## config.mk

```make
export PLATFORM = ihp-sg13g2
export DESIGN_NAME = tx_uart
export DESIGN_NICKNAME = d
export VERILOG_FILES = /design/src/rtl/tx_uart.sv
export SDC_FILE = /design/constraint.sdc
export NUM_CORES = 1
export LEC_CHECK = 0
export BUFFER_PORTS_ARGS = -buffer_cell sg13g2_buf_2
export CORE_MARGIN = 25
export CORE_UTILIZATION = 45
export CTS_CLUSTER_DIAMETER = 30
export DETAILED_ROUTE_END_ITERATION = 7
export SYNTH_ARGS = -nofsm -noshare
export SYNTH_HDL_FRONTEND = slang
export SYNTH_SLANG_ARGS = --single-unit
```

## constraint.sdc

```tcl
create_clock -name clk -period 2.05 [get_ports clk]
set_input_delay 0.3075 -clock clk [delete_from_list [all_inputs] [get_ports clk]]
set_output_delay 0.3075 -clock clk [all_outputs]
set_load 0.05 [all_outputs]
```

## src/rtl/tx_uart.sv

```systemverilog
// 8N1 UART transmitter: a one-byte holding register feeds a shift register,
// so the next byte can be queued while the current frame is on the line.
//
// state | meaning
// IDLE  | line high, waiting for a held byte and tx_enable_signal
// START | start bit (0) on the line
// DATA  | eight data bits, LSB first
// STOP  | stop bit (1); may hand straight over to START for back-to-back frames
module tx_uart #(
  parameter int unsigned CLKS_PER_BIT = 434
) (
  input  logic       clk,
  input  logic       rst,
  input  logic       tx_enable_signal,
  input  logic       tx_start,
  input  logic [7:0] tx_data,
  output logic       tx_ready,
  output logic       tx_busy,
  output logic       tx_done_signal,
  output logic       tx_out
);

  typedef enum logic [1:0] {IDLE, START, DATA, STOP} state_t;

  localparam logic [15:0] BAUD_LAST = 16'(CLKS_PER_BIT - 1);
  localparam logic [15:0] BAUD_PRE  = 16'(CLKS_PER_BIT - 2);

  state_t      state_q, state_d;
  logic [15:0] baud_q, baud_d;
  logic [2:0]  bit_q, bit_d;
  logic [7:0]  shift_q, shift_d;
  logic [7:0]  hold_data_q, hold_data_d;
  logic        hold_valid_q, hold_valid_d;
  logic        tx_out_q, tx_out_d;
  logic        busy_q, busy_d;
  logic        done_q, done_d;
  logic        bit_end;
  logic        launch;

  always_comb begin
    state_d      = state_q;
    baud_d       = baud_q;
    bit_d        = bit_q;
    shift_d      = shift_q;
    hold_data_d  = hold_data_q;
    hold_valid_d = hold_valid_q;
    tx_out_d     = tx_out_q;
    bit_end      = (baud_q == BAUD_LAST);
    launch       = 1'b0;

    if (tx_start && !hold_valid_q) begin
      hold_valid_d = 1'b1;
      hold_data_d  = tx_data;
    end

    if (state_q != IDLE) begin
      baud_d = bit_end ? 16'd0 : baud_q + 16'd1;
    end

    case (state_q)
      IDLE: launch = hold_valid_q && tx_enable_signal;
      START: begin
        if (bit_end) begin
          state_d  = DATA;
          tx_out_d = shift_q[0];
        end
      end
      DATA: begin
        if (bit_end) begin
          if (bit_q == 3'd7) begin
            state_d  = STOP;
            tx_out_d = 1'b1;
          end else begin
            bit_d    = bit_q + 3'd1;
            shift_d  = {1'b0, shift_q[7:1]};
            tx_out_d = shift_q[1];
          end
        end
      end
      STOP: begin
        if (bit_end) begin
          state_d = IDLE;
          launch  = hold_valid_q && tx_enable_signal;
        end
      end
      default: state_d = IDLE;
    endcase

    // Transfer empties the holding register; a strobe this cycle sees tx_ready low.
    if (launch) begin
      state_d      = START;
      shift_d      = hold_data_q;
      hold_valid_d = 1'b0;
      baud_d       = 16'd0;
      bit_d        = 3'd0;
      tx_out_d     = 1'b0;
    end

    busy_d = (state_d != IDLE);
    done_d = (state_q == STOP) && (baud_q == BAUD_PRE);
  end

  always_ff @(posedge clk or posedge rst) begin
    if (rst) begin
      state_q      <= IDLE;
      baud_q       <= 16'd0;
      bit_q        <= 3'd0;
      shift_q      <= 8'd0;
      hold_data_q  <= 8'd0;
      hold_valid_q <= 1'b0;
      tx_out_q     <= 1'b1;
      busy_q       <= 1'b0;
      done_q       <= 1'b0;
    end else begin
      state_q      <= state_d;
      baud_q       <= baud_d;
      bit_q        <= bit_d;
      shift_q      <= shift_d;
      hold_data_q  <= hold_data_d;
      hold_valid_q <= hold_valid_d;
      tx_out_q     <= tx_out_d;
      busy_q       <= busy_d;
      done_q       <= done_d;
    end
  end

  assign tx_ready       = ~hold_valid_q;
  assign tx_busy        = busy_q;
  assign tx_done_signal = done_q;
  assign tx_out         = tx_out_q;

endmodule
```

==> results.toml, run 1 <==
[floorplanning]
core-area_sq_um = 7850
tap_cells = 0
initial_utilization_pct = 47.5
die_area_sq_um = 19900
die_h_microns = 141
io_pins = 16
die_w_microns = 141
rows = 23

[sta]
finalCritPeriodShare_pct = 75.1
fmax_mhz = 650
fin_skew_ns = 0.00385
drv_slew = 0
hold_viol = 0
fin_crit_ns = 1.54
slew_headroom_pct = 85.7
drv_fanout = 0
tightestPinTransition_ns = 0.359
tns_ns = 0
rsz0062_at_grt = "false"
finalSetupViolations = 0

[placement]
place_hpwl_mm = 4.31
place_congestion = 0.484
portBuffers = 15

[clock_tree]
clockRootBuffer = "buf_4"
worstSkewPairLatency_ns = 0.23
cts_resized = 0
numCtsBuffers = 9
cts_setup_buffers = 0
cts.sink_count = 41
clk_pin_slew_ns = 0.04
cts_tree = "done"
cts_buffer_depth = 2
h-tree-depth = 3
hold_buffers = 0

[min_path]
holdPathEnd = "hold_valid_q$_DFFE_PP0P_"
hold_depth = 3
min_from = "tx_start"
hp-class = "in2reg"

[global_route]
track_usage_pct = 4.29
grt_max_degree = 9
grt_pass1_wl_mm = 9.46
grt_pass1_vias = 1638
grt-ovfl-total = 0
antenna_found_initial = 0

[yosys]
synth_cell_types = 31
syn-instance-count = 208
ys_top_cells_by_area = "dfrbpq_1, xor2_1, mux2_1, nor2_1, a221oi_1"
synth_area_leader_cell = "dfrbpq_1"
yosysMostFrequentCell = "dfrbpq_1"
netlist.area_leader.share_pct = 53.9
ys_ff_latch = 41
synthSimpleGateAreaFrac_pct = 21.5
synth_comb_area_leader = "simple AND/OR/NAND/NOR gates"
yosys_warnings = 1
synth_common_cells = "dfrbpq_1, nor2_1, nand2_1, inv_1, xor2_1"
ys.flop_type = "dfrbpq_1"
synthesis.nets = 220
syn_avg_cell_area_sq_um = 17.9
ys_seq_area_share_pct = 53.9
synth_xor_area_share_pct = 5.85
syn-cell-area_sq_um = 3720
synthMuxAreaShare_pct = 4.39
synth_compound_gate_area_share_pct = 8.72

[finish]
syn_to_final_growth_pct = 8.28
multi_input_area_sq_um = 1510
fillers = 445
regArea_sq_um = 2010
nets = 254
drive_above_1_share_pct = 10.9
n_antenna_cell = 0

[worst_setup_path]
reg2reg_slack_ns = 0.51
crit_fanout = 8
r2r_end = "baud_q[6]$_DFFE_PP0P_"
end_kind = "register"
worstPathArrival_ns = 1.65
r2r_start = "baud_q[9]$_DFFE_PP0P_"
cp_data_required_time_ns = 2.16
r2r_cells = 7
worstSetupPathType = "reg2reg"
crit_path_start_kind = "register"

[run_status]
outcome = "complete, no violations"

[route]
wl_metal3_mm = 2.85
drt_iter0_markers = 110
wl_metal2_mm = 2.73
vias = 1534
drt_wl_total_mm = 5.68
wl_per_cell_microns = 23.0
wl_metal4_microns = 94
vias_per_cell = 6.21
drc_errors = 0
drt_pre_antenna_iters = 4
antenna_left = 0

[flow_run]
cap_violations = 0

[power]
finalPower_mw = 2.10
power.density_nw_per_um2 = 521
total_leakage_power_nw = 255
irDropWorstVdd_uv = 3180
placed cells by master, fill, tap and decap left out:
cell | Yosys | routed
nor3_1 | 10 | 10
nand4_1 | 7 | 7
o21ai_1 | 7 | 7
a21oi_1 | 6 | 6
xor2_1 | 13 | 13
nor4_1 | 4 | 4
buf_2 | 4 | 15
a221oi_1 | 9 | 9
nand2_1 | 18 | 18
dfrbpq_1 | 41 | 41
buf_4 | 2 | 9
mux2_1 | 9 | 9
and3_1 | 1 | 1
nor2_1 | 22 | 22
buf_1 | 1 | 17
nor4_2 | 1 | 1
nand3_1 | 8 | 8
a21o_1 | 4 | 4
or3_1 | 1 | 1
or2_1 | 3 | 3
a22oi_1 | 1 | 1
inv_1 | 16 | 23
xnor2_1 | 2 | 2
and2_1 | 7 | 7
or4_1 | 1 | 1
nor3_2 | 1 | 1
nor2b_1 | 2 | 2
nand2b_1 | 3 | 3
and4_1 | 1 | 1
a21o_2 | 1 | 1
worst max-delay path, stage by stage, from the launching register on:
cell      delay [ns]
dfrbpq_1        0.22
or4_1           0.22
nor4_2          0.20
and2_1          0.22
a21o_2          0.20
buf_1           0.12
buf_1           0.17
nor2_1          0.07
power by group:
part           switching (mW)  internal, mW  total (mW)
sequential             0.0835          1.36        1.44
clock                   0.191         0.171       0.363
combinational           0.150         0.147       0.298
state kept, by name, summed over array words and instances (netlist names):
register	count
baud_q	16
hold_data_q	8
shift_q	8
bit_q	3
state_q	2
hold_valid_q	1
tx_busy	1
tx_done_signal	1
tx_out	1
stage by stage:
stage	cells	area (sq um)	setup slack [ns]	utilization, %	hold WS (ns)
4_1_cts	247	4030	0.514	51.4	0.252
3_3_place_gp	231	3860	0.570	49.2	0.299
2_1_floorplan	208	3720	0.820	-	0.279
3_5_place_dp	231	3860	0.525	49.2	0.305
6_report	247	4030	0.511	51.4	0.261
5_1_grt	247	4030	0.383	51.4	0.237
worst max-delay path by stage:
stage	from	end	slack, ns
after detailed placement	baud_q[9]$_DFFE_PP0P_	baud_q[6]$_DFFE_PP0P_	0.53
final	baud_q[9]$_DFFE_PP0P_	baud_q[6]$_DFFE_PP0P_	0.51
after floorplan	rst	baud_q[0]$_DFFE_PP0P_	0.82
after global routing	baud_q[9]$_DFFE_PP0P_	baud_q[6]$_DFFE_PP0P_	0.38
after CTS	baud_q[9]$_DFFE_PP0P_	baud_q[6]$_DFFE_PP0P_	0.51
after global placement	baud_q[9]$_DFFE_PP0P_	baud_q[6]$_DFFE_PP0P_	0.57
final cells by class:
| class | instances | area share, % |
|---|---|---|
| clock inverter | 7 | 0.945 |
| clock buffer | 9 | 3.24 |
| sequential | 41 | 49.8 |
| multi-input combinational | 142 | 37.4 |
| timing repair buffer | 32 | 6.44 |
| inverter | 16 | 2.16 |
layer usage:
layer / GRT usage [%] / share of wire (%) / up-vias
Metal1: - / - / 820
Metal2: 10.2 / 48 / 690
Metal3: 7.30 / 50 / 24
Metal4: 0 / 1.7 / 0
Metal5: 0 / 0 / -
cell families after synthesis:
kind of cell    Yosys count
compound gates           28
mux                       9
flops                    41
xor+xnor                 15
simple gates             90
buf+inv                  25
(Power assumes the default switching activity.)
==> run 2, diff against run 1 <==
--- a/config.mk
+++ b/config.mk
@@ -5,11 +5,13 @@
 export SDC_FILE = /design/constraint.sdc
 export NUM_CORES = 1
 export LEC_CHECK = 0
+export ABC_AREA = 1
 export BUFFER_PORTS_ARGS = -buffer_cell sg13g2_buf_2
 export CORE_MARGIN = 25
 export CORE_UTILIZATION = 45
 export CTS_CLUSTER_DIAMETER = 30
 export DETAILED_ROUTE_END_ITERATION = 7
+export PLACE_DENSITY = 0.67
 export SYNTH_ARGS = -nofsm -noshare
 export SYNTH_HDL_FRONTEND = slang
 export SYNTH_SLANG_ARGS = --single-unit
==> constraint.sdc (replaced) <==
create_clock -name clk -period 1.4 [get_ports clk]
set_input_delay 0.21 -clock clk [delete_from_list [all_inputs] [get_ports clk]]
set_output_delay 0.21 -clock clk [all_outputs]
set_load 0.05 [all_outputs]
==> run 2 against run 1 <==
  * Combinational power is 90% lower
  * Routed wire length is 4.2% lower
  * Core utilization is 1.8 points higher
  * Non-clock buffer count is 7 higher
  * Maximum frequency is 22% higher
  * Power is 0.84% lower
  * Via count is 0.39% higher
  * Worst setup slack worse by 0.37 ns
  * Die area is 2.0% lower
  * Count of clock-buffer cells in the layout stayed put
  * Highest routed layer unchanged
==> results.toml, run 2 <==
[route]
antenna_left = 0
wl_metal3_mm = 2.71
wl_metal4_microns = 38
dr.max_layer_used = "Metal4"
drt_iter0_markers = 51
drc_errors = 0
vias_per_cell = 5.50
vias = 1540
drt_pre_antenna_iters = 4
wl_metal2_mm = 2.70
wl_per_cell_microns = 19.4
drt_wl_total_mm = 5.44

[sta]
slew_headroom_pct = 90.8
finalCritPeriodShare_pct = 89.9
whs_ns = 0.155
fmax_mhz = 795
fin_skew_ns = 0.00393
tightestPinTransition_ns = 0.230
drv_fanout = 0
fin_crit_ns = 1.26
tns_ns = 0
finalSetupViolations = 0
hold_viol = 0
drv_slew = 0
finalWorstSetupSlack_ns = 0.142

[power]
total_leakage_power_nw = 238
switching_share_pct = 13.9
irDropWorstVdd_uv = 4840
switchingPower_mw = 0.290
combPwrFrac_pct = 1.4
clock_power_share_pct = 25.1
internal-power_mw = 1.79
power_frac_seq_pct = 73.5
finalPower_mw = 2.08
power.density_nw_per_um2 = 507

[clock_tree]
cts_buffer_depth = 2
hold_buffers = 0
h-tree-depth = 3
clk_pin_slew_ns = 0.05
cts.sink_count = 41
numCtsBuffers = 9
cts_tree = "done"
clockRootBuffer = "buf_4"
worstSkewPairLatency_ns = 0.23

[min_path]
hp-class = "in2reg"
holdPathEnd = "hold_valid_q$_DFFE_PP0P_"
min_from = "tx_start"
hold_depth = 3

[yosys]
yosysMostFrequentCell = "nand2_1"
syn-instance-count = 228
synth_common_cells = "nand2_1, dfrbpq_1, nor2_1, inv_1, nand3_1"
syn-cell-area_sq_um = 3610
synth_area_leader_cell = "dfrbpq_1"
yosys_warnings = 1
ys.flop_type = "dfrbpq_1"
ys_seq_area_share_pct = 55.6
synthesis.nets = 240
ys_top_cells_by_area = "dfrbpq_1, nand2_1, nor2_1, mux2_1, nand3_1"
syn_avg_cell_area_sq_um = 15.8
synth_cell_types = 25
netlist.area_leader.share_pct = 55.6
ys_ff_latch = 41

[placement]
preCtsSetupSlack_ns = 0.0602
place_congestion = 0.485
portBuffers = 15
placed_cells = 259
place_hpwl_mm = 4.23
dpl-instance-area_sq_um = 3870

[floorplanning]
rows = 23
die_h_microns = 140
die_w_microns = 140
io_pins = 16
initial_utilization_pct = 46.8
tap_cells = 0
core-area_sq_um = 7720
die_area_sq_um = 19500

[finish]
postLayoutCoreUtil_pct = 53.2
final_cell_area_sq_um = 4100
final_common_cell = "nand2_1"
layout_common_cells = "nand2_1, dfrbpq_1, nor2_1, inv_1"
fillers = 458
nets = 287
largest_register_ffs = 16
syn_to_final_growth_pct = 13.7
finalNonFillerCells = 280
n_antenna_cell = 0
largestRegisters = "baud_q (16), hold_data_q (8), shift_q (8)"
top_register = "baud_q"
drive_above_1_share_pct = 15.7

[flow_run]
cap_violations = 0

[worst_setup_path]
cp_top_family = "simple AND/OR/NAND/NOR gates"
path_cells = "nor2_1 -> nand3_1 -> nor3_2 -> nand2_2 -> nand2_2 -> nand2_2 -> buf_2 -> buf_1 -> o21ai_1 -> nor2_1 -> nor2_1"
worstPathArrival_ns = 1.37
crit_path_start_kind = "register"
worstSetupPathType = "reg2reg"
end_kind = "register"
cp_data_required_time_ns = 1.51
r2r_cells = 11
reg2reg_slack_ns = 0.14
r2r_end = "tx_out$_DFFE_PP1P_"
max_stage_delay_ns = 0.22
critPathSlowestCell = "dfrbpq_1"
path_buf_inv = 2
crit_fanout = 7
r2r_start = "baud_q[2]$_DFFE_PP0P_"

[global_route]
grt_pass1_wl_mm = 9.33
antenna_found_initial = 0
grt_pass1_vias = 1674
track_usage_pct = 4.17
grt_max_degree = 9
grt-ovfl-total = 0

[run_status]
outcome = "complete, no violations"
==> run 2: changes by cell type in the layout (fill, tap and decap cells not counted), moves of 5 or more <==
cell / delta
nand2_1: +42
xor2_1: -11
a221oi_1: -8
and2_1: -6
nand2_2: +6
nand3_1: +6
nor2_1: +6
inv_1: +5
==> run 2: worst max-delay path by stage <==
stage	start	end	slack (ns)	cells after the start
after global routing	hold_valid_q$_DFFE_PP0P_	baud_q[15]$_DFFE_PP0P_	-0.004	9
after floorplan	baud_q[10]$_DFFE_PP0P_	bit_q[0]$_DFFE_PP0P_	0.26	10
after CTS	baud_q[2]$_DFFE_PP0P_	tx_out$_DFFE_PP1P_	0.07	11
final	baud_q[2]$_DFFE_PP0P_	tx_out$_DFFE_PP1P_	0.14	11
after global placement	tx_enable_signal	baud_q[15]$_DFFE_PP0P_	0.08	10
after detailed placement	tx_enable_signal	baud_q[15]$_DFFE_PP0P_	0.06	10
==> run 2: worst register-to-register path, stage by stage, from the launching register on <==
cell,delay [ns]
dfrbpq_1,0.22
nor2_1,0.08
nand3_1,0.09
nor3_2,0.10
nand2_2,0.10
nand2_2,0.05
nand2_2,0.05
buf_2,0.11
buf_1,0.14
o21ai_1,0.08
nor2_1,0.06
nor2_1,0.05
==> run 2: repair_timing <==
action | in CTS | in global routing
setup buffers | 0 | 5
resized for setup | 0 | 7
setup endpoints to repair | 0 | 14
==> run 2: area by class of cell <==
cell class,instances,area [sq um],area share (%)
clock buffers,9,131,3.18
clock inverters,7,38.1,0.928
inverters,21,114,2.79
multi-input cells,163,1480,36.2
flip-flops and latches,41,2010,49.0
repair buffers,39,325,7.91
==> run 2: power by group through the flow <==
stage / clock network [mW] / registers, mW / logic [mW]
2_1_floorplan: 0 / 1.55 / 0.0116
3_3_place_gp: 0 / 1.55 / 0.0300
3_5_place_dp: 0 / 1.55 / 0.0305
4_1_cts: 0.535 / 1.53 / 0.0307
5_1_grt: 0.586 / 1.53 / 0.0333
6_report: 0.522 / 1.53 / 0.0300
==> run 2: cells by family after synthesis <==
family | after synthesis | synth area share [%]
flip-flops | 41 | 55.6
buffers and inverters | 24 | 3.87
AND/OR/NAND/NOR | 136 | 30.5
multiplexers | 8 | 4.02
XOR/XNOR | 5 | 2.01
AO/OA/AOI/OAI | 14 | 3.97
==> run 2: layer usage <==
layer   vias up  track usage, %
Metal5        -               0
Metal4        0               0
Metal3       12            7.29
Metal2      666            9.62
Metal1      862               -
==> run 3, diff against run 2 <==
--- a/config.mk
+++ b/config.mk
@@ -11,7 +11,7 @@
 export CORE_UTILIZATION = 45
 export CTS_CLUSTER_DIAMETER = 30
 export DETAILED_ROUTE_END_ITERATION = 7
-export PLACE_DENSITY = 0.67
+export PLACE_DENSITY_LB_ADDON = 0.1
 export SYNTH_ARGS = -nofsm -noshare
 export SYNTH_HDL_FRONTEND = slang
 export SYNTH_SLANG_ARGS = --single-unit
==> constraint.sdc (replaced) <==
create_clock -name clk -period 1.4 [get_ports clk]
set_input_delay 0.28 -clock clk [delete_from_list [all_inputs] [get_ports clk]]
set_output_delay 0.28 -clock clk [all_outputs]
set_load 0.05 [all_outputs]
==> run 3 against run 2 <==
  * Die area unchanged
  * Non-clock buffer count unchanged
  * Register-to-register slack improved by 0.04 ns
  * Routed wire length decreased by 1.8%
  * Clock power decreased by 1%
  * Critical path depth decreased by 1
  * Sequential share of layout area decreased by 0.20 points
  * Maximum frequency increased by 3.2%
==> results.toml, run 3 (synthesis gave the netlist of run 2 again) <==
[clock_tree]
h-tree-depth = 3
cts.sink_count = 41
numCtsBuffers = 9
clockRootBuffer = "buf_4"
worstSkewPairLatency_ns = 0.23
cts_buffer_depth = 2
hold_buffers = 0
cts_tree = "done"
clk_pin_slew_ns = 0.04

[floorplanning]
core-area_sq_um = 7720
die_h_microns = 140
initial_utilization_pct = 46.8
die_w_microns = 140
die_area_sq_um = 19500
io_pins = 16
rows = 23
tap_cells = 0

[sta]
whs_ns = 0.226
fmax_mhz = 820
finalSetupViolations = 0
slew_headroom_pct = 90.9
fin_skew_ns = 0.00329
drv_fanout = 0
finalCritPeriodShare_pct = 87.1
fin_crit_ns = 1.22
hold_viol = 0
tightestPinTransition_ns = 0.229
drv_slew = 0

[finish]
layout_common_cells = "nand2_1, dfrbpq_1, inv_1"
largestRegisters = "baud_q (16), hold_data_q (8), shift_q (8)"
n_antenna_cell = 0
syn_to_final_growth_pct = 13.9
largest_register_ffs = 16
multi_input_area_sq_um = 1470
fillers = 443
nets = 287
top_register = "baud_q"
regArea_sq_um = 2010
final_common_cell = "nand2_1"
drive_above_1_share_pct = 13.9
finalNonFillerCells = 280

[worst_setup_path]
r2r_start = "baud_q[10]$_DFFE_PP0P_"
critPathSlowestCell = "dfrbpq_1"
cp_data_required_time_ns = 1.51
reg2reg_slack_ns = 0.18
critPathMostFrequentCell = "nand2_2"
worstSetupPathType = "reg2reg"
crit_path_start_kind = "register"
max_stage_delay_ns = 0.20
end_kind = "register"
crit_fanout = 7
worstPathArrival_ns = 1.33
path_cells = "nor2_1 -> nand3b_1 -> nor2_2 -> nand2_2 -> nand2_2 -> nand2_2 -> o21ai_1 -> buf_1 -> nand2_1 -> nand2_1"
crit_path_start = "baud_q[10]$_DFFE_PP0P_"

[global_route]
grt_pass1_vias = 1585
track_usage_pct = 4.20
grt_pass1_wl_mm = 9.04
grt_max_degree = 9
grt-ovfl-total = 0
antenna_found_initial = 0

[route]
drt_pre_antenna_iters = 4
dr.max_layer_used = "Metal4"
wl_metal3_mm = 2.61
drt_wl_total_mm = 5.35
vias = 1492
antenna_left = 0
wl_metal4_microns = 60
vias_per_cell = 5.33
drc_errors = 0
wl_metal2_mm = 2.68
wl_per_cell_microns = 19.1
drt_iter0_markers = 97

[placement]
place_congestion = 0.499
place_hpwl_mm = 4.08
portBuffers = 15
placed_cells = 260

[power]
total_leakage_power_nw = 242
power.density_nw_per_um2 = 506
irDropWorstVdd_uv = 7730

[min_path]
hp-class = "in2reg"
min_from = "tx_start"

[flow_run]
cap_violations = 0

[run_status]
outcome = "complete, no violations"
-- run 3: cell count changes in the layout (fill, tap and decap cells not counted), moves of 2 or more --
cell      before  now
nand2_1       60   63
nand2_2        6    3
dfrbpq_1      39   41
buf_8          0    2
dfrbpq_2       2    0
-- run 3: what timing repair did --
action / CTS / global route
resized for setup: 0 / 4
endpoints found under the setup margin: 0 / 11
setup buffers: 0 / 4
-- run 3: worst paths after layout --
kind / endpoint / cells past startpoint
max in group asynchronous: tx_busy$_DFF_PP0_ / 5
max reg2reg: shift_q[4]$_DFFE_PP0P_ / 10
min reg2reg: shift_q[3]$_DFFE_PP0P_ / 2
min in group asynchronous: baud_q[13]$_DFFE_PP0P_ / 2
min: hold_valid_q$_DFFE_PP0P_ / 3
max: shift_q[4]$_DFFE_PP0P_ / 10
-- run 3: layer usage --
metal	vias up	GRT usage [%]
Metal1	867	-
Metal2	614	9.57
Metal3	11	7.45
Metal4	0	0
Metal5	-	0
-- run 3: power by group --
part / switching (mW) / internal (mW)
combinational: 0.0188 / 0.0158
sequential: 0 / 1.53
clock: 0.265 / 0.251
-- run 3: final cells by class --
class,count,area share (%)
repair buffers,39,8.47
clock inverters,7,0.926
clock buffers,9,3.18
multi-input cells,163,35.8
flip-flops and latches,41,48.8
inverters,21,2.78
-- run 3: critical path: cells and delay by family (launching register included) --
kind | cells | cell delay (ns)
AOI/OAI and AO/OA | 1 | 0.10
DFF | 1 | 0.20
and+or+nand+nor | 8 | 0.64
buffers and inverters | 1 | 0.16
-- run 3: stage by stage --
step / cell area (sq um) / util, % / worst slack [ns] / TNS (ns) / total power, mW
after floorplan: 3610 / - / 0.198 / 0 / 1.56
after global placement: 3900 / 50.5 / 0.118 / 0 / 1.58
after detailed placement: 3900 / 50.5 / 0.0940 / 0 / 1.58
after CTS: 4070 / 52.7 / 0.108 / 0 / 2.10
after global routing: 4110 / 53.3 / -0.00214 / -0.00214 / 2.15
final: 4110 / 53.3 / 0.180 / 0 / 2.08
